$ cat config.mk
export PLATFORM = asap7
export DESIGN_NAME = instr_fetch_ctrl_flat
export DESIGN_NICKNAME = d
export VERILOG_FILES = /design/src/rtl/instr_fetch_ctrl_pkg.sv /design/src/rtl/instr_fetch_ctrl_if.sv /design/src/rtl/instr_fetch_ctrl_fifo.sv /design/src/rtl/instr_fetch_ctrl.sv /design/src/flat_wrapper.sv
export SDC_FILE = /design/constraint.sdc
export NUM_CORES = 1
export LEC_CHECK = 0
export BUFFER_PORTS_ARGS = -buffer_cell BUFx4_ASAP7_75t_R
export CAP_MARGIN = 10
export CELL_PAD_IN_SITES_DETAIL_PLACEMENT = 0
export CELL_PAD_IN_SITES_GLOBAL_PLACEMENT = 1
export CORE_MARGIN = 2
export CORE_UTILIZATION = 45
export CORNER = WC
export DETAILED_ROUTE_END_ITERATION = 16
export GPL_ROUTABILITY_DRIVEN = 0
export PLACE_DENSITY = 0.81
export SLEW_MARGIN = 0
export SYNTH_ARGS = -nofsm -noshare
export SYNTH_HDL_FRONTEND = slang
export SYNTH_SLANG_ARGS = --single-unit
$ cat constraint.sdc
# times in ps, capacitances in fF
create_clock -name clk_i -period 1490 [get_ports clk_i]
set_input_delay 223.5 -clock clk_i [delete_from_list [all_inputs] [get_ports clk_i]]
set_output_delay 223.5 -clock clk_i [all_outputs]
set_load 0.5 [all_outputs]
$ cat src/rtl/instr_fetch_ctrl_pkg.sv
// -----------------------------------------------------------------------------
// instr_fetch_ctrl_pkg
// Shared types and constants for the instruction fetch sequencer:
//   INSTR_MEM_SIZE_BYTES : size of the fetchable instruction ROM window
//   IMEM_ADDR_W          : byte-address width of that window
//   fetch_entry_t        : one prefetch buffer entry {pc, instr}
//   fetch_state_t        : fetch sequencer state (RUN / FAULT)
//   fetch_addr_bad()     : fetch legality check for a PC
// -----------------------------------------------------------------------------
package instr_fetch_ctrl_pkg;

    localparam int INSTR_MEM_SIZE_BYTES = 256;
    localparam int IMEM_ADDR_W          = $clog2(INSTR_MEM_SIZE_BYTES);

    typedef struct packed {
        logic [31:0] pc;
        logic [31:0] instr;
    } fetch_entry_t;

    typedef enum logic {
        RUN   = 1'b0,
        FAULT = 1'b1
    } fetch_state_t;

    // A fetch is illegal when the PC is not word aligned or lies past the ROM.
    function automatic logic fetch_addr_bad(input logic [31:0] pc,
                                            input logic [31:0] mem_bytes);
        return (pc[1:0] != 2'b00) || (pc >= mem_bytes);
    endfunction

endpackage

$ cat src/rtl/instr_fetch_ctrl_if.sv
// -----------------------------------------------------------------------------
// instr_fetch_ctrl_if
// Bundles the ROM port, the redirect request, the decoder handshake and the
// fault report of the fetch sequencer.
//   master : fetch sequencer side
//   slave  : environment side (ROM, decoder, redirect source)
// Signal suffixes (_i/_o) are given from the fetch sequencer's point of view.
// -----------------------------------------------------------------------------
interface instr_fetch_ctrl_if;

    logic [31:0] imem_addr_o;
    logic [31:0] imem_data_i;
    logic        redirect_i;
    logic [31:0] redirect_addr_i;
    logic        instr_valid_o;
    logic        instr_ready_i;
    logic [31:0] instr_o;
    logic [31:0] instr_pc_o;
    logic        fault_o;
    logic [31:0] fault_addr_o;

    modport master (
        output imem_addr_o,
        input  imem_data_i,
        input  redirect_i,
        input  redirect_addr_i,
        output instr_valid_o,
        input  instr_ready_i,
        output instr_o,
        output instr_pc_o,
        output fault_o,
        output fault_addr_o
    );

    modport slave (
        input  imem_addr_o,
        output imem_data_i,
        output redirect_i,
        output redirect_addr_i,
        input  instr_valid_o,
        output instr_ready_i,
        input  instr_o,
        input  instr_pc_o,
        input  fault_o,
        input  fault_addr_o
    );

endinterface

$ cat src/rtl/instr_fetch_ctrl_fifo.sv
// -----------------------------------------------------------------------------
// instr_fetch_ctrl_fifo
// Synchronous prefetch FIFO of fetch_entry_t.
//   clk_i, rst_i : clock, asynchronous active-high reset
//   i_push       : write i_data at the tail
//   i_pop        : remove the head
//   i_flush      : discard all entries (wins over push/pop)
//   i_data       : entry to write
//   o_head       : entry at the head (storage register, no output mux logic
//                  beyond the read pointer select)
//   o_full       : DEPTH entries held
//   o_empty      : no entries held
// A push while full is accepted only together with a pop in the same cycle.
// -----------------------------------------------------------------------------
module instr_fetch_ctrl_fifo
    import instr_fetch_ctrl_pkg::*;
#(
    parameter int DEPTH = 2
) (
    input  logic         clk_i,
    input  logic         rst_i,
    input  logic         i_push,
    input  logic         i_pop,
    input  logic         i_flush,
    input  fetch_entry_t i_data,
    output fetch_entry_t o_head,
    output logic         o_full,
    output logic         o_empty
);

    localparam int PTR_W = (DEPTH > 1) ? $clog2(DEPTH) : 1;

    fetch_entry_t     r_mem [DEPTH];
    logic [PTR_W-1:0] r_rd_ptr;
    logic [PTR_W-1:0] r_wr_ptr;
    logic [PTR_W:0]   r_count;

    logic w_do_pop;
    logic w_do_push;

    assign o_full  = (r_count == (PTR_W+1)'(DEPTH));
    assign o_empty = (r_count == '0);
    assign o_head  = r_mem[r_rd_ptr];

    // Qualify requests so the FIFO can never over- or underflow.
    always_comb begin
        w_do_pop  = 1'b0;
        w_do_push = 1'b0;
        if (i_pop && !o_empty) begin
            w_do_pop = 1'b1;
        end else begin
            w_do_pop = 1'b0;
        end
        if (i_push && (!o_full || w_do_pop)) begin
            w_do_push = 1'b1;
        end else begin
            w_do_push = 1'b0;
        end
    end

    // Entry storage; cleared on reset so the head reads zero out of reset.
    always_ff @(posedge clk_i or posedge rst_i) begin
        if (rst_i) begin
            for (int i = 0; i < DEPTH; i++) begin
                r_mem[i] <= '0;
            end
        end else if (w_do_push && !i_flush) begin
            r_mem[r_wr_ptr] <= i_data;
        end
    end

    // Pointers and occupancy; pointers wrap naturally since DEPTH is 2^n.
    always_ff @(posedge clk_i or posedge rst_i) begin
        if (rst_i) begin
            r_rd_ptr <= '0;
            r_wr_ptr <= '0;
            r_count  <= '0;
        end else if (i_flush) begin
            r_rd_ptr <= '0;
            r_wr_ptr <= '0;
            r_count  <= '0;
        end else begin
            if (w_do_pop) begin
                r_rd_ptr <= r_rd_ptr + PTR_W'(1);
            end
            if (w_do_push) begin
                r_wr_ptr <= r_wr_ptr + PTR_W'(1);
            end
            case ({w_do_push, w_do_pop})
                2'b10:   r_count <= r_count + (PTR_W+1)'(1);
                2'b01:   r_count <= r_count - (PTR_W+1)'(1);
                default: r_count <= r_count;
            endcase
        end
    end

endmodule

$ cat src/rtl/instr_fetch_ctrl.sv
// -----------------------------------------------------------------------------
// instr_fetch_ctrl
// Fetch sequencer in front of the combinational instruction ROM. Owns the PC,
// drives the ROM address, buffers {pc, instr} pairs in a prefetch FIFO and
// hands them to the decoder over valid/ready. Redirects flush the buffer and
// restart fetching; misaligned or out-of-range PCs raise a sticky fault.
//   clk_i, rst_i          : clock, asynchronous active-high reset
//   bus.imem_addr_o       : ROM byte address (current PC)
//   bus.imem_data_i       : ROM read data, combinational from imem_addr_o
//   bus.redirect_i/_addr_i: one-cycle restart request and its target PC
//   bus.instr_valid_o/_ready_i/instr_o/instr_pc_o : decoder handshake
//   bus.fault_o/fault_addr_o : sticky fetch fault and offending PC
// -----------------------------------------------------------------------------
module instr_fetch_ctrl
    import instr_fetch_ctrl_pkg::*;
#(
    parameter logic [31:0] RESET_PC   = 32'h0000_0000,
    parameter int          MEM_BYTES  = INSTR_MEM_SIZE_BYTES,
    parameter int          FIFO_DEPTH = 2
) (
    input  logic               clk_i,
    input  logic               rst_i,
    instr_fetch_ctrl_if.master bus
);

    logic [31:0]  r_pc;
    fetch_state_t r_state;
    logic         r_fault;
    logic [31:0]  r_fault_addr;

    logic         w_bad;
    logic         w_pop;
    logic         w_push;
    logic         w_full;
    logic         w_empty;
    fetch_entry_t w_push_entry;
    fetch_entry_t w_head;

    assign w_bad        = fetch_addr_bad(r_pc, 32'(MEM_BYTES));
    assign w_push_entry = '{pc: r_pc, instr: bus.imem_data_i};

    assign bus.imem_addr_o   = r_pc;
    assign bus.instr_valid_o = !w_empty;
    assign bus.instr_o       = w_head.instr;
    assign bus.instr_pc_o    = w_head.pc;
    assign bus.fault_o       = r_fault;
    assign bus.fault_addr_o  = r_fault_addr;

    // Handshake and fetch decision; a full buffer may still accept a word
    // when the head leaves in the same cycle, giving 1 instr/cycle.
    always_comb begin
        w_pop  = 1'b0;
        w_push = 1'b0;
        if (!w_empty && bus.instr_ready_i) begin
            w_pop = 1'b1;
        end else begin
            w_pop = 1'b0;
        end
        if ((r_state == RUN) && !w_bad && !bus.redirect_i && (!w_full || w_pop)) begin
            w_push = 1'b1;
        end else begin
            w_push = 1'b0;
        end
    end

    // PC / fault FSM; redirect has priority and is the only way out of FAULT.
    always_ff @(posedge clk_i or posedge rst_i) begin
        if (rst_i) begin
            r_pc         <= RESET_PC;
            r_state      <= RUN;
            r_fault      <= 1'b0;
            r_fault_addr <= 32'h0000_0000;
        end else if (bus.redirect_i) begin
            r_pc    <= bus.redirect_addr_i;
            r_state <= RUN;
            r_fault <= 1'b0;
        end else begin
            case (r_state)
                RUN: begin
                    if (w_bad) begin
                        r_state      <= FAULT;
                        r_fault      <= 1'b1;
                        r_fault_addr <= r_pc;
                    end else if (w_push) begin
                        r_pc <= r_pc + 32'd4;
                    end
                end
                FAULT: begin
                    r_state <= FAULT;
                end
                default: begin
                    r_state <= FAULT;
                    r_fault <= 1'b1;
                end
            endcase
        end
    end

    instr_fetch_ctrl_fifo #(
        .DEPTH (FIFO_DEPTH)
    ) u_fifo (
        .clk_i   (clk_i),
        .rst_i   (rst_i),
        .i_push  (w_push),
        .i_pop   (w_pop),
        .i_flush (bus.redirect_i),
        .i_data  (w_push_entry),
        .o_head  (w_head),
        .o_full  (w_full),
        .o_empty (w_empty)
    );

endmodule

$ cat src/flat_wrapper.sv
// flat-port wrapper written by rule: the top's interface ports become plain ports
module instr_fetch_ctrl_flat import instr_fetch_ctrl_pkg::*;
#(
    parameter logic [31:0] RESET_PC   = 32'h0000_0000,
    parameter int          MEM_BYTES  = INSTR_MEM_SIZE_BYTES,
    parameter int          FIFO_DEPTH = 2
)
  (clk_i, rst_i, bus_imem_addr_o, bus_imem_data_i, bus_redirect_i, bus_redirect_addr_i, bus_instr_valid_o, bus_instr_ready_i, bus_instr_o, bus_instr_pc_o, bus_fault_o, bus_fault_addr_o);
  instr_fetch_ctrl_if bus_i ();
  input  logic clk_i;
  input  logic rst_i;
  output wire logic [$bits(bus_i.imem_addr_o)-1:0] bus_imem_addr_o;
  input wire logic [$bits(bus_i.imem_data_i)-1:0] bus_imem_data_i;
  input wire logic [$bits(bus_i.redirect_i)-1:0] bus_redirect_i;
  input wire logic [$bits(bus_i.redirect_addr_i)-1:0] bus_redirect_addr_i;
  output wire logic [$bits(bus_i.instr_valid_o)-1:0] bus_instr_valid_o;
  input wire logic [$bits(bus_i.instr_ready_i)-1:0] bus_instr_ready_i;
  output wire logic [$bits(bus_i.instr_o)-1:0] bus_instr_o;
  output wire logic [$bits(bus_i.instr_pc_o)-1:0] bus_instr_pc_o;
  output wire logic [$bits(bus_i.fault_o)-1:0] bus_fault_o;
  output wire logic [$bits(bus_i.fault_addr_o)-1:0] bus_fault_addr_o;
  assign bus_imem_addr_o = bus_i.imem_addr_o;
  assign bus_i.imem_data_i = bus_imem_data_i;
  assign bus_i.redirect_i = bus_redirect_i;
  assign bus_i.redirect_addr_i = bus_redirect_addr_i;
  assign bus_instr_valid_o = bus_i.instr_valid_o;
  assign bus_i.instr_ready_i = bus_instr_ready_i;
  assign bus_instr_o = bus_i.instr_o;
  assign bus_instr_pc_o = bus_i.instr_pc_o;
  assign bus_fault_o = bus_i.fault_o;
  assign bus_fault_addr_o = bus_i.fault_addr_o;
  instr_fetch_ctrl #(.RESET_PC(RESET_PC), .MEM_BYTES(MEM_BYTES), .FIFO_DEPTH(FIFO_DEPTH)) u_core (.clk_i(clk_i), .rst_i(rst_i), .bus(bus_i));
endmodule
[Word-level counts from Yosys, hierarchy flattened]
Index checks and enable logic that the tools add are counted.
W data, S select, Z words.
Operators by class
  reductions and logical operators: 25
  multiplexer cells: 26
  $lt $le $gt $ge: 4
  eq/ne operators: 5
  $add $sub $neg: 5
  bitwise logic cells: 4
Operators with widths (number)
  $mux W64: 4
  $bwmux W128: 1
  $mux W32: 4
  $demux W64 S1: 1
  $add A32 B3 Y32 const B: 1
  $ge A32 B9 Y1 const B: 1
  $mux W1: 13
  $reduce_bool A2 Y1: 5
  $logic_and A1 B1 Y1: 8
  $reduce_and A3 Y1: 2
  $eq A2 B2 Y1 const B: 2
  $ge A2 B2 Y1 const B: 2
  $logic_not A1 Y1: 4
  $ne A2 B2 Y1 const B: 2
  $not A1 Y2: 2
  $pmux W2 S2: 1
  $logic_or A1 B1 Y1: 3
  $reduce_bool A3 Y1: 1
  $add A1 B1 Y1 const B: 2
  $add A2 B1 Y2 const B: 1
  $eq A2 B1 Y1 const B: 1
  $logic_not A2 Y1: 1
  $lt A2 B1 Y1 const B: 1
  $mux W2: 1
  4 further kinds: 5
Storage, ports and cells
  input port bits: 68
  logic and storage cells: 80
  register bits: 198
  output and inout port bits: 130

[Logic depth before layout (Yosys ltp)]
Gate-level depths: netlist of run 1.
  depth after elaboration: 12
  gate-level depth with buffers: 8
  mapped depth without buffers: 5

[Cells and area by module]
From an unflattened synthesis of run 1, not the netlist that was laid out.
Unflattened totals
  cells, all modules: 1028
  area total of the unflattened synthesis: 144.765 um2
Modules (own cells, without submodules)
  instr_fetch_ctrl_fifo: seq. area each 50.039 um2, cells each 728, area each 100.325 um2, times used 1
  instr_fetch_ctrl: seq. area each 25.019 um2, cells each 300, area each 44.440 um2, times used 1

[Worst setup path before layout of run 1]
OpenSTA, ideal clock, no wires.
  kind: in2reg
  start point: in bus_instr_ready_i
  end point: reg u_core.u_fifo.r_mem[65] in the netlist's numbering
  buffers on the path: 3
  cell stages on the path: 8
  arrival: 501.2 ps
  setup slack: 954.8 ps
  data required time: 1456.0 ps
  path through: NOR2x1 > AO211x2 > OR5x1 > BUFx3 > BUFx12f > BUFx12f > NAND2x1 > OA21x2
On the way
  cells in the longest elaborated chain, start to end: 8
  elaborated cells between the ends (all ways): 11
  those cells by class: mux (4); reduce/logical (7)
RTL lines
  start: declaration: line flat_wrapper.sv:17  | input wire logic [$bits(bus_i.instr_ready_i)-1:0] bus_instr_ready_i;
  $logic_and A1 B1 Y1 *: line instr_fetch_ctrl.sv:54  | if (!w_empty && bus.instr_ready_i) begin
  $mux W1 *: line instr_fetch_ctrl.sv:54
  $logic_or A1 B1 Y1 or $logic_and A1 B1 Y1 (tied branches): line instr_fetch_ctrl.sv:59, instr_fetch_ctrl_fifo.sv:49
  $logic_and A1 B1 Y1 or $mux W1 (tied branches): line instr_fetch_ctrl.sv:59, instr_fetch_ctrl_fifo.sv:49
  $mux W1 or $logic_or A1 B1 Y1 (tied branches): line instr_fetch_ctrl.sv:59, instr_fetch_ctrl_fifo.sv:54
  $logic_and A1 B1 Y1 *: line instr_fetch_ctrl_fifo.sv:54  | if (i_push && (!o_full || w_do_pop)) begin
  $mux W1 *: line instr_fetch_ctrl_fifo.sv:54
  $logic_and A1 B1 Y1 *: line instr_fetch_ctrl_fifo.sv:67  | end else if (w_do_push && !i_flush) begin
  end signal: indexed assignment: line instr_fetch_ctrl_fifo.sv:68  | r_mem[r_wr_ptr] <= i_data;
  end: declaration: line instr_fetch_ctrl_fifo.sv:33  | fetch_entry_t r_mem [DEPTH];
Every way passes the cells marked *; elsewhere a longest branch is shown, timed or not.
A chain may end at the register's enable or synchronous reset.

[Worst setup path after layout of run 1]
  start point: reg u_core.u_fifo.r_rd_ptr
  end point: out bus_instr_o[27]
On the way
  cells in the longest elaborated chain, start to end: 4
RTL lines
  start: declaration: line instr_fetch_ctrl_fifo.sv:34  | logic [PTR_W-1:0] r_rd_ptr;
  start signal: assignment: line instr_fetch_ctrl_fifo.sv:84  | r_rd_ptr <= r_rd_ptr + PTR_W'(1);
  $not A1 Y2 (implied by the code): line instr_fetch_ctrl_fifo.sv:43  | assign o_head = r_mem[r_rd_ptr];
  $mux W64 (implied by the code) (3 in series): line instr_fetch_ctrl_fifo.sv:43
  end: declaration: line flat_wrapper.sv:18  | output wire logic [$bits(bus_i.instr_o)-1:0] bus_instr_o;
Every way passes these cells. The select of a mux whose other input is x is not followed.

==> results of run 1 <==
-- cell families after synthesis --
group / synth area share, %
buffers and inverters: 8.203
DFF: 55.35
and+or+nand+nor: 19.76
xor gates and xnor gates: 0.2365
AOI/OAI and AO/OA: 16.42
other: 0.03225
-- power by group through the flow --
stage	clock network [mW]	registers (mW)	logic [mW]
6_report	0.0952	0.104	0.0399
5_1_grt	0.101	0.104	0.0427
4_1_cts	0.0968	0.104	0.0405
3_5_place_dp	0	0.106	0.0405
3_3_place_gp	0	0.106	0.0402
2_1_floorplan	0	0.106	0.0226
-- worst max-delay path: stages (launching register included) --
cell	delay (ps)
DFFASRHQNx1_ASAP7_75t_R	169
BUFx6f_ASAP7_75t_R	113
OA21x2_ASAP7_75t_R	73
BUFx4_ASAP7_75t_R	36
-- layer usage --
metal / track usage (%) / part of all wire [%] / wire length, um / vias to the layer above
M1: - / - / - / 3369
M2: 16.20 / 37 / 1058 / 4890
M3: 14.11 / 45 / 1285 / 436
M4: 4.576 / 12 / 351 / 119
M5: 3.035 / 5.7 / 162 / 0
M6: 0 / 0 / 0 / 0
M7: 0 / 0 / 0 / -
-- worst paths after layout --
| kind | end |
|---|---|
| setup / recovery | bus_instr_o[27] |
| hold / removal | u_core.bus.fault_o |
| setup reg to reg | u_core.bus.fault_addr_o[10] |
| hold reg to reg | u_core.bus.fault_o |
| max in group asynchronous | u_core.u_fifo.r_mem[63] |
| min in group asynchronous | u_core.bus.fault_addr_o[4] |
-- area by class of cell --
cell class / instances / area share, %
Multi-Input combinational cell: 520 / 29.11
Inverter: 137 / 3.557
Tie cell: 198 / 5.104
Clock inverter: 12 / 1.160
Clock buffer: 20 / 2.294
Timing Repair Buffer: 207 / 12.38
Tap cell: 126 / 2.165
Sequential cell: 198 / 44.23
-- synthesized netlist by cell type, types with 2 or more instances --
| cell | n |
|---|---|
| AO221x1_ASAP7_75t_R | 2 |
| BUFx2_ASAP7_75t_R | 34 |
| DFFASRHQNx1_ASAP7_75t_R | 198 |
| OR2x2_ASAP7_75t_R | 35 |
| AO32x1_ASAP7_75t_R | 5 |
| OR3x1_ASAP7_75t_R | 5 |
| OA21x2_ASAP7_75t_R | 173 |
| INVx1_ASAP7_75t_R | 137 |
| AND3x1_ASAP7_75t_R | 7 |
| AND4x1_ASAP7_75t_R | 8 |
| AND2x2_ASAP7_75t_R | 34 |
| AO21x1_ASAP7_75t_R | 30 |
| BUFx3_ASAP7_75t_R | 15 |
| NAND2x1_ASAP7_75t_R | 148 |
| NOR2x1_ASAP7_75t_R | 55 |
| AOI211x1_ASAP7_75t_R | 3 |
| BUFx12f_ASAP7_75t_R | 4 |
| BUFx6f_ASAP7_75t_R | 2 |
| OR5x1_ASAP7_75t_R | 2 |
-- flip-flops by register name, summed over array words and instances (netlist names) --
| register | cells |
|---|---|
| u_core.r_state | 1 |
| u_core.u_fifo.r_wr_ptr | 1 |
| u_core.bus.fault_addr_o | 32 |
| u_core.u_fifo.r_rd_ptr | 1 |
| u_core.bus.fault_o | 1 |
| u_core.bus.imem_addr_o | 32 |
| u_core.u_fifo.r_count | 2 |
| u_core.u_fifo.r_mem | 128 |
-- metrics by stage --
step                      hold WS, ps  power, mW  std cells  cell area, sq um  setup slack (ps)
after global placement          85.14     0.1464       1386             163.8             719.7
after global routing            87.66     0.2477       1418             169.7             672.5
after floorplan                 80.53     0.1289       1108             144.2             310.7
after CTS                       85.78     0.2413       1418             169.7             702.3
after detailed placement        84.37     0.1465       1386             163.8             709.4
final                           84.67     0.2390       1418             169.7             694.3
==> impl_summary.log, run 1 <==
INFO  metric die_w = 21.36 um
INFO  metric syn-cell-area = 135.6 sq um
INFO  metric cts_sinks = 198
INFO  metric r2r_slack = 842 ps
INFO  metric power_switching_share = 29.31%
INFO  metric synth_area_leader_cell = DFFASRHQNx1_ASAP7_75t_R
INFO  metric yosys-top-cells-area = DFFASRHQNx1_ASAP7_75t_R 55%, OA21x2_ASAP7_75t_R 13%, NAND2x1_ASAP7_75t_R 9.5%
INFO  metric total_count_of_hold_check_failures_in_the_final_report = 0
INFO  metric reg2reg_depth = 5
INFO  metric insertion_delay_to_the_later_sink_of_the_worst_skew_pair = 130 ps
INFO  metric wirelength = 2.859 mm
INFO  metric io_buffer_count = 197
INFO  metric global_route.overflow_total = 0
INFO  metric syn_avg_cell_area = 0.1489 sq um
INFO  metric design.die.area = 456.2 sq um
INFO  metric cts_buffers = 17
INFO  metric grt_pass1_wl = 4.471 mm
INFO  metric crit_type = flop to primary output
INFO  metric setup_viol_count_final = 0
INFO  metric p_sw = 0.07005 mW
INFO  metric seq_power_share = 43.5%
INFO  metric grt_usage = 7.652%
INFO  metric final_cell_mix = 198 x BUFx4_ASAP7_75t_R, 198 x DFFASRHQNx1_ASAP7_75t_R, 198 x TIEHIx1_ASAP7_75t_R, 173 x OA21x2_ASAP7_75t_R, 148 x NAND2x1_ASAP7_75t_R
INFO  metric dp.final_hpwl = 2.078 mm
INFO  metric first_iter_violations = 218
INFO  metric share_clk_of_total_power = 39.8%
INFO  metric yosysTopAreaCellShare = 55.35%
INFO  metric p_int = 0.1672 mW
INFO  metric post_synth_num_cell_types = 33
INFO  metric io-pin-count = 198
INFO  metric floorplan.initialDensity = 46.14%
INFO  metric grt_pass1_vias = 8185
INFO  metric wl_per_cell = 2.016 um
INFO  metric seq_area_frac_synth = 55.35%
INFO  metric tritoncts = built
INFO  metric synthArstFlopShare = 100.0%
INFO  metric hold_depth = 1
INFO  metric multiInputGateArea = 49.40 sq um
INFO  metric layout-area-overhead-vs-synth = 25.14%
INFO  metric worst_setup_hold_path_clk_slew = 28 ps
INFO  metric result_of_the_run = finished, final reports clean
INFO  metric cts_max_level = 4
INFO  metric root_buffer = BUFx4_ASAP7_75t_R
INFO  metric worstSetupStartpoint = u_core.u_fifo.r_rd_ptr
INFO  metric synthesis.instances = 911
INFO  metric report.final.slew_viol_count = 0
INFO  metric antenna_cells = 0
INFO  metric max-clock-path-buffers = 2
INFO  metric synthesis.yosys.warnings = 1
INFO  metric timing.critical_path.to_type = primary output
INFO  metric route.vias.total = 8814
INFO  metric die_height = 21.36 um
INFO  metric tns = 0 ps
INFO  metric coreArea = 293.9 sq um
INFO  metric sequential_cell_area = 75.06 sq um
INFO  metric power.share.combinational = 16.7%
INFO  metric detail-route-antenna-nets = 0
INFO  metric power_per_cell_area = 1409 nW/um^2
INFO  metric worstHoldPathType = flop to flop
INFO  metric detailed_route_drc_error_count = 0
INFO  metric arrival = 572 ps
INFO  metric start_kind = flop
INFO  metric post_cts.repair.setup_buffers = 0
INFO  metric route.detailed.vias_per_inst = 6.216
INFO  metric drv_cap = 0
INFO  metric num-fill-cells = 1669
INFO  metric worst_max_slew_margin_expressed_relative_to_the_limit = 11.67%
INFO  metric fmax_achieved = 1257 MHz
INFO  metric ctsResizeCount = 0
INFO  metric final_net_count = 1347
INFO  metric ctsHoldBuffers = 0
INFO  metric worst_clock_skew = 10.99 ps
INFO  metric holdCritStartpoint = u_core.bus.fault_o
INFO  metric vdd.ir_drop.worst = 0.6943 mV
INFO  metric tightestPinTransition = 282.6 ps
INFO  metric drt_first_pass_iters = 4
INFO  metric worstPathMaxFanout = 85
INFO  metric rows = 63
INFO  metric pin_count_of_the_biggest_net_entering_global_routing = 86
INFO  metric cp.required = 1267 ps
INFO  metric layout_worst_path_cycle_share = 53.40%
INFO  metric layout.core_utilization = 57.73%
INFO  metric min_clock_period_post_route = 795.7 ps
INFO  metric cellLeakagePower = 1754 nW
INFO  metric postSynth.topFlopCell = DFFASRHQNx1_ASAP7_75t_R
INFO  metric number_of_synthesized_register_bits = 198
INFO  metric grt_setup_unrepaired = no
INFO  metric layout-drive-gt1-share = 37.93%
INFO  metric rr_startpoint = u_core.bus.imem_addr_o[21]
Power figures use the tool's default switching activity.
==> run 2: changes to the inputs <==
--- a/config.mk
+++ b/config.mk
@@ -5,16 +5,17 @@
 export SDC_FILE = /design/constraint.sdc
 export NUM_CORES = 1
 export LEC_CHECK = 0
+export ABC_AREA = 1
 export BUFFER_PORTS_ARGS = -buffer_cell BUFx4_ASAP7_75t_R
 export CAP_MARGIN = 10
 export CELL_PAD_IN_SITES_DETAIL_PLACEMENT = 0
 export CELL_PAD_IN_SITES_GLOBAL_PLACEMENT = 1
 export CORE_MARGIN = 2
-export CORE_UTILIZATION = 45
+export CORE_UTILIZATION = 41
 export CORNER = WC
 export DETAILED_ROUTE_END_ITERATION = 16
 export GPL_ROUTABILITY_DRIVEN = 0
-export PLACE_DENSITY = 0.81
+export PLACE_DENSITY = 0.78
 export SLEW_MARGIN = 0
 export SYNTH_ARGS = -nofsm -noshare
 export SYNTH_HDL_FRONTEND = slang
==> constraint.sdc (replaced) <==
# times in ps, capacitances in fF
create_clock -name clk_i -period 660 [get_ports clk_i]
set_input_delay 99 -clock clk_i [delete_from_list [all_inputs] [get_ports clk_i]]
set_output_delay 99 -clock clk_i [all_outputs]
set_load 0.5 [all_outputs]
==> run 2 against run 1 <==
  * Register-to-register slack got worse by 750 ps
  * Die area grew 6.1%
  * Total power rose by 140%
  * Synthesized cell count down 7.9%
  * Hold slack lost 75 ps
  * Design area down 1.4%
  * First-iteration DRC count is 18% lower
  * Sequential share of layout area grew 0.63 points
  * Area after synthesis is 2.0% lower
==> impl_summary.log, run 2 <==
INFO  metric final_cell_mix = 198 x BUFx4_ASAP7_75t_R, 198 x DFFASRHQNx1_ASAP7_75t_R, 198 x TIEHIx1_ASAP7_75t_R, 176 x NOR2x1_ASAP7_75t_R
INFO  metric syn_avg_cell_area = 0.1584 sq um
INFO  metric ctsHoldBuffers = 0
INFO  metric layout-drive-gt1-share = 30.76%
INFO  metric cts_sinks = 198
INFO  metric start_kind = flop
INFO  metric tightestPinTransition = 312.5 ps
INFO  metric max-clock-path-buffers = 2
INFO  metric result_of_the_run = finished, final reports clean
INFO  metric rows = 66
INFO  metric wl_per_cell = 2.108 um
INFO  metric tritoncts = built
INFO  metric synth.top_cells.by_count = 198 x DFFASRHQNx1_ASAP7_75t_R, 176 x NOR2x1_ASAP7_75t_R, 79 x INVx1_ASAP7_75t_R
INFO  metric number_of_synthesized_register_bits = 198
INFO  metric post_cts.repair.setup_buffers = 0
INFO  metric dp.final_hpwl = 2.074 mm
INFO  metric fin_total_pwr = 0.5632 mW
INFO  metric layout_worst_path_cycle_share = 91.24%
INFO  metric worstPathMaxFanout = 65
INFO  metric worstHoldPathType = primary input to asynchronous set/reset pin
INFO  metric grt_setup_unrepaired = no
INFO  metric largest-register = u_core.u_fifo.r_mem
INFO  metric final_net_count = 1286
INFO  metric syn-cell-area = 132.9 sq um
INFO  metric synthArstFlopShare = 100.0%
INFO  metric place_worst_setup_slack = 134.4 ps
INFO  metric place.detailed.instances = 1331
INFO  metric layout-area-overhead-vs-synth = 25.86%
INFO  metric synth_area_leader_cell = DFFASRHQNx1_ASAP7_75t_R
INFO  metric route.vias.total = 8475
INFO  metric die_height = 22.01 um
INFO  metric final-instance-count-excl-fill = 1361
INFO  metric wirelength = 2.869 mm
INFO  metric die_w = 22.01 um
INFO  metric post_synth_num_cell_types = 25
INFO  metric drt_first_pass_iters = 4
INFO  metric cts_buffers = 17
INFO  metric report.final.slew_viol_count = 0
INFO  metric num-fill-cells = 1682
INFO  metric setup_viol_count_final = 0
INFO  metric worst_setup_hold_path_clk_slew = 27 ps
INFO  metric synthesis.instances = 839
INFO  metric grt_usage = 7.224%
INFO  metric cts_max_level = 4
INFO  metric io_buffer_count = 197
INFO  metric io-pin-count = 198
INFO  metric r2r_slack = 92 ps
INFO  metric tns = 0 ps
INFO  metric yosys-top-cells-area = DFFASRHQNx1_ASAP7_75t_R 56%, NOR2x1_ASAP7_75t_R 12%, AOI21x1_ASAP7_75t_R 5.8%
INFO  metric worst_clock_skew = 10.32 ps
INFO  metric coreArea = 319.5 sq um
INFO  metric antenna_cells = 0
INFO  metric first_iter_violations = 179
INFO  metric crit_type = flop to primary output
INFO  metric global_route.overflow_total = 0
INFO  metric cellLeakagePower = 1769 nW
INFO  metric fmax_achieved = 1661 MHz
INFO  metric grt_pass1_wl = 4.451 mm
INFO  metric seq_area_frac_synth = 56.47%
INFO  metric insertion_delay_to_the_later_sink_of_the_worst_skew_pair = 127 ps
INFO  metric floorplan.initialDensity = 41.61%
INFO  metric synthMostInstantiatedCell = DFFASRHQNx1_ASAP7_75t_R
INFO  metric design.die.area = 484.2 sq um
INFO  metric largest_reg_flops = 128
INFO  metric post-route-worst-setup-slack = 57.82 ps
INFO  metric sequential_cell_area = 75.06 sq um
INFO  metric timing.critical_path.to_type = primary output
INFO  metric ctsResizeCount = 0
INFO  metric yosysTopAreaCellShare = 56.47%
INFO  metric arrival = 503 ps
INFO  metric drv_cap = 0
INFO  metric cp.required = 561 ps
INFO  metric postSynth.topFlopCell = DFFASRHQNx1_ASAP7_75t_R
INFO  metric min_clock_period_post_route = 602.2 ps
INFO  metric total_count_of_hold_check_failures_in_the_final_report = 0
INFO  metric power_per_cell_area = 3366 nW/um^2
INFO  metric reg2reg_depth = 9
INFO  metric multiInputGateArea = 49.41 sq um
INFO  metric synthesis.yosys.warnings = 1
INFO  metric grt_pass1_vias = 7859
INFO  metric route.detailed.vias_per_inst = 6.227
INFO  metric root_buffer = BUFx4_ASAP7_75t_R
INFO  metric worst_max_slew_margin_expressed_relative_to_the_limit = 2.359%
INFO  metric pin_count_of_the_biggest_net_entering_global_routing = 76
INFO  metric vdd.ir_drop.worst = 1.334 mV
INFO  metric detailed_route_drc_error_count = 0
INFO  metric detail-route-antenna-nets = 0
## run 2: cell count changes after synthesis, moves of 8 or more
cell                 previous run  this run
AND2x2_ASAP7_75t_R             34        73
OA21x2_ASAP7_75t_R            173         3
NAND2x1_ASAP7_75t_R           148        29
AO22x1_ASAP7_75t_R              0        13
BUFx6f_ASAP7_75t_R              2        13
NOR2x1_ASAP7_75t_R             55       176
AO21x1_ASAP7_75t_R             30        77
INVx1_ASAP7_75t_R             137        79
AO21x2_ASAP7_75t_R              0        40
OR2x2_ASAP7_75t_R              35         0
AOI21x1_ASAP7_75t_R             1        66
AND4x1_ASAP7_75t_R              8         0
AO22x2_ASAP7_75t_R              0         9
BUFx2_ASAP7_75t_R              34        24
## run 2: critical path, stage by stage (launching register included)
cell and delay, ps:
DFFASRHQNx1_ASAP7_75t_R 104, BUFx3_ASAP7_75t_R 117, AND2x2_ASAP7_75t_R 61, AOI21x1_ASAP7_75t_R 17
BUFx4_ASAP7_75t_R 50
## run 2: path summary, 6_finish.rpt
kind | from | end
setup / recovery | u_core.u_fifo.r_rd_ptr | bus_instr_pc_o[3]
hold / removal | rst_i | u_core.bus.fault_addr_o[29]
setup reg to reg | u_core.bus.imem_addr_o[16] | u_core.u_fifo.r_mem[24]
hold reg to reg | u_core.u_fifo.r_mem[104] | u_core.u_fifo.r_mem[104]
max in group asynchronous | rst_i | u_core.u_fifo.r_mem[94]
min in group clk_i | bus_redirect_addr_i[8] | u_core.bus.imem_addr_o[8]
## run 2: routing by layer
layer  GRT usage, %  vias to the layer above  wire [um]
M1                -                     3203          -
M2            15.99                     4697       1101
M3            13.20                      472       1279
M4            4.682                       99        389
M5            1.847                        4         98
M6                0                        0          0
M7                0                        -          0
## run 2: cell type report
cell class                      count  area share [%]
Clock buffer                       20           2.205
Clock inverter                     10          0.7843
Inverter                           80           2.170
Multi-Input combinational cell    510           29.53
Sequential cell                   198           44.86
Tap cell                          132           2.301
Tie cell                          198           5.176
Timing Repair Buffer              213           12.97
## run 2: kinds of logic after synthesis
kind of cell | count (synthesis) | synth area share (%)
and+or+nand+nor | 293 | 19.80
AOI/OAI and AO/OA | 213 | 16.89
xor gates and xnor gates | 4 | 0.4826
DFF | 198 | 56.47
other | 1 | 0.03291
buffers and inverters | 130 | 6.329
## run 2: where the power goes
group | switching, mW | internal (mW) | total, mW
logic | 0.0596 | 0.0483 | 0.109
clock network | 0.0996 | 0.0962 | 0.196
registers | 0.0106 | 0.247 | 0.258
## run 2: through the flow
step	instance area, sq um	utilization, %	hold slack [ps]
detailed placement	162.3	50.80	84.64
CTS	167.3	52.37	4.753
global route	167.3	52.37	1.119
floorplan	141.6	-	79.97
finish	167.3	52.37	9.524
global placement	162.3	50.80	84.99
==> run 3: changes to the inputs <==
--- a/config.mk
+++ b/config.mk
@@ -15,7 +15,7 @@
 export CORNER = WC
 export DETAILED_ROUTE_END_ITERATION = 16
 export GPL_ROUTABILITY_DRIVEN = 0
-export PLACE_DENSITY = 0.78
+export PLACE_DENSITY = 0.77
 export SLEW_MARGIN = 0
 export SYNTH_ARGS = -nofsm -noshare
 export SYNTH_HDL_FRONTEND = slang
==> run 3 against run 2 <==
  * Clock skew increased by 0.20 ps
  * Critical path type unchanged
  * Sequential power about the same
  * Hold slack got worse by 0.28 ps
  * Critical endpoint is now bus_instr_pc_o[0]
  * Largest cell class unchanged
==> impl_summary.log, run 3 (synthesis results as in run 2) <==
INFO  metric wl_per_cell = 2.117 um
INFO  metric worst_setup_hold_path_clk_slew = 28 ps
INFO  metric post-route-worst-setup-slack = 60.26 ps
INFO  metric drt_first_pass_iters = 3
INFO  metric rows = 66
INFO  metric timing.critical_path.to_type = primary output
INFO  metric critical_path.cell_chain = BUFx3, AND2x2, AOI21x1, BUFx4
INFO  metric power_per_cell_area = 3476 nW/um^2
INFO  metric crit_type = flop to primary output
INFO  metric floorplan.initialDensity = 41.61%
INFO  metric pin_count_of_the_biggest_net_entering_global_routing = 76
INFO  metric grt_usage = 7.308%
INFO  metric max-clock-path-buffers = 2
INFO  metric report.final.slew_viol_count = 0
INFO  metric arrival = 501 ps
INFO  metric cp.required = 561 ps
INFO  metric detailed_route_drc_error_count = 0
INFO  metric grt_setup_unrepaired = no
INFO  metric fmax_achieved = 1667 MHz
INFO  metric die_height = 22.01 um
INFO  metric post_cts.repair.setup_buffers = 0
INFO  metric layout-drive-gt1-share = 31.43%
INFO  metric route.vias.total = 8594
INFO  metric cts_sinks = 198
INFO  metric worst_clock_skew = 10.52 ps
INFO  metric io-pin-count = 198
INFO  metric cp_slowest_stage_delay = 115 ps
INFO  metric result_of_the_run = finished, final reports clean
INFO  metric grt_pass1_vias = 7859
INFO  metric place.detailed.instances = 1334
INFO  metric global_route.overflow_total = 0
INFO  metric design.die.area = 484.2 sq um
INFO  metric cellLeakagePower = 1810 nW
INFO  metric die_w = 22.01 um
INFO  metric route.detailed.vias_per_inst = 6.259
INFO  metric coreArea = 319.5 sq um
INFO  metric tritoncts = built
INFO  metric total_count_of_hold_check_failures_in_the_final_report = 0
INFO  metric vdd.ir_drop.worst = 1.361 mV
INFO  metric start_kind = flop
INFO  metric final_cell_mix = 198 x BUFx4_ASAP7_75t_R, 198 x DFFASRHQNx1_ASAP7_75t_R, 198 x TIEHIx1_ASAP7_75t_R, 176 x NOR2x1_ASAP7_75t_R
INFO  metric grt_pass1_wl = 4.495 mm
INFO  metric final-instance-count-excl-fill = 1373
INFO  metric sequential_cell_area = 75.06 sq um
INFO  metric detail-route-antenna-nets = 0
INFO  metric root_buffer = BUFx4_ASAP7_75t_R
INFO  metric cts_max_level = 4
INFO  metric reg2reg_depth = 8
INFO  metric io_buffer_count = 197
INFO  metric layout-area-overhead-vs-synth = 27.32%
INFO  metric layout_worst_path_cycle_share = 90.87%
INFO  metric min_clock_period_post_route = 599.7 ps
INFO  metric tns = 0 ps
INFO  metric layout.core_utilization = 52.98%
INFO  metric worst_path_max_delay_cell = BUFx3_ASAP7_75t_R
INFO  metric cts_buffers = 17
INFO  metric final_net_count = 1296
INFO  metric dp.final_hpwl = 2.089 mm
INFO  metric largest_reg_flops = 128
INFO  metric first_iter_violations = 215
INFO  metric tightestPinTransition = 251.1 ps
INFO  metric insertion_delay_to_the_later_sink_of_the_worst_skew_pair = 128 ps
INFO  metric setup_viol_count_final = 0
INFO  metric num-fill-cells = 1680
INFO  metric worst_max_slew_margin_expressed_relative_to_the_limit = 21.54%
INFO  metric antenna_cells = 0
INFO  metric drv_cap = 0
INFO  metric wirelength = 2.906 mm
INFO  metric place_worst_setup_slack = 108.6 ps
INFO  metric worstPathMaxFanout = 65
INFO  metric worstHoldPathType = primary input to asynchronous set/reset pin
INFO  metric ctsResizeCount = 0
INFO  metric largest-register = u_core.u_fifo.r_mem
INFO  metric multiInputGateArea = 49.41 sq um
## run 3: changes by cell type in the layout (fill, tap and decap cells not counted)
cell	delta
BUFx10_ASAP7_75t_R	+2
INVx3_ASAP7_75t_R	-4
CKINVDCx6p67_ASAP7_75t_R	+2
BUFx6f_ASAP7_75t_R	+3
BUFx2_ASAP7_75t_R	+8
BUFx5_ASAP7_75t_R	+1
CKINVDCx5p33_ASAP7_75t_R	-1
BUFx3_ASAP7_75t_R	-3
INVx6_ASAP7_75t_R	+1
BUFx8_ASAP7_75t_R	+2
INVx5_ASAP7_75t_R	+1
## run 3: what timing repair did
item,CTS,global route
setup endpoints to repair,0,0
hold endpoints to repair,0,7
hold buffers,0,7
## run 3: worst paths after layout
path,from,endpoint,slack [ps]
worst max-delay path,u_core.u_fifo.r_rd_ptr,bus_instr_pc_o[0],60
worst max register to register,u_core.u_fifo.r_count[1],u_core.u_fifo.r_mem[23],110
worst min register to register,u_core.u_fifo.r_mem[117],u_core.u_fifo.r_mem[117],84
max in group asynchronous,rst_i,u_core.u_fifo.r_mem[56],435
worst min-delay path,rst_i,u_core.bus.fault_addr_o[0],9
min in group clk_i,bus_redirect_addr_i[17],u_core.bus.imem_addr_o[17],10
## run 3: cell type report
cell class	instances	area share, %
sequential	198	44.35
multi-input combinational	510	29.20
timing repair buffer	223	13.38
tie	198	5.117
clock buffer	23	2.584
tap	132	2.274
inverter	80	2.145
clock inverter	9	0.9562
## run 3: routing by layer
layer / wire [um] / up-vias / GRT usage [%] / part of all wire, %
M2: 1120 / 4834 / 16.38 / 39
M5: 94 / 2 / 1.856 / 3.2
M6: 0 / 0 / 0 / 0
M4: 398 / 113 / 5.067 / 14
M1: - / 3225 / - / -
M7: 0 / - / 0 / 0
M3: 1292 / 420 / 12.95 / 44
## run 3: through the flow
step	instance area, sq um	hold WS [ps]	total power [mW]
2_1_floorplan	141.6	79.97	0.3358
3_3_place_gp	162.7	84.62	0.3749
3_5_place_dp	162.7	84.15	0.3754
4_1_cts	168.7	3.250	0.5939
5_1_grt	169.2	0.01403	0.6088
6_report	169.2	9.239	0.5883
## run 3: report_power, final
| group | switching [mW] | leakage, nW | internal [mW] | total, mW |
|---|---|---|---|---|
| registers | 0.0106 | 557 | 0.247 | 0.258 |
| clock network | 0.105 | 106 | 0.114 | 0.220 |
| logic | 0.0600 | 1150 | 0.0493 | 0.110 |
## run 3: critical path, delay by kind of cell, from the launching register on
family                 cells  cell delay (ps)
AO/OA/AOI/OAI              1               17
AND/OR/NAND/NOR            1               62
buffers and inverters      2              161
flip-flops                 1              104
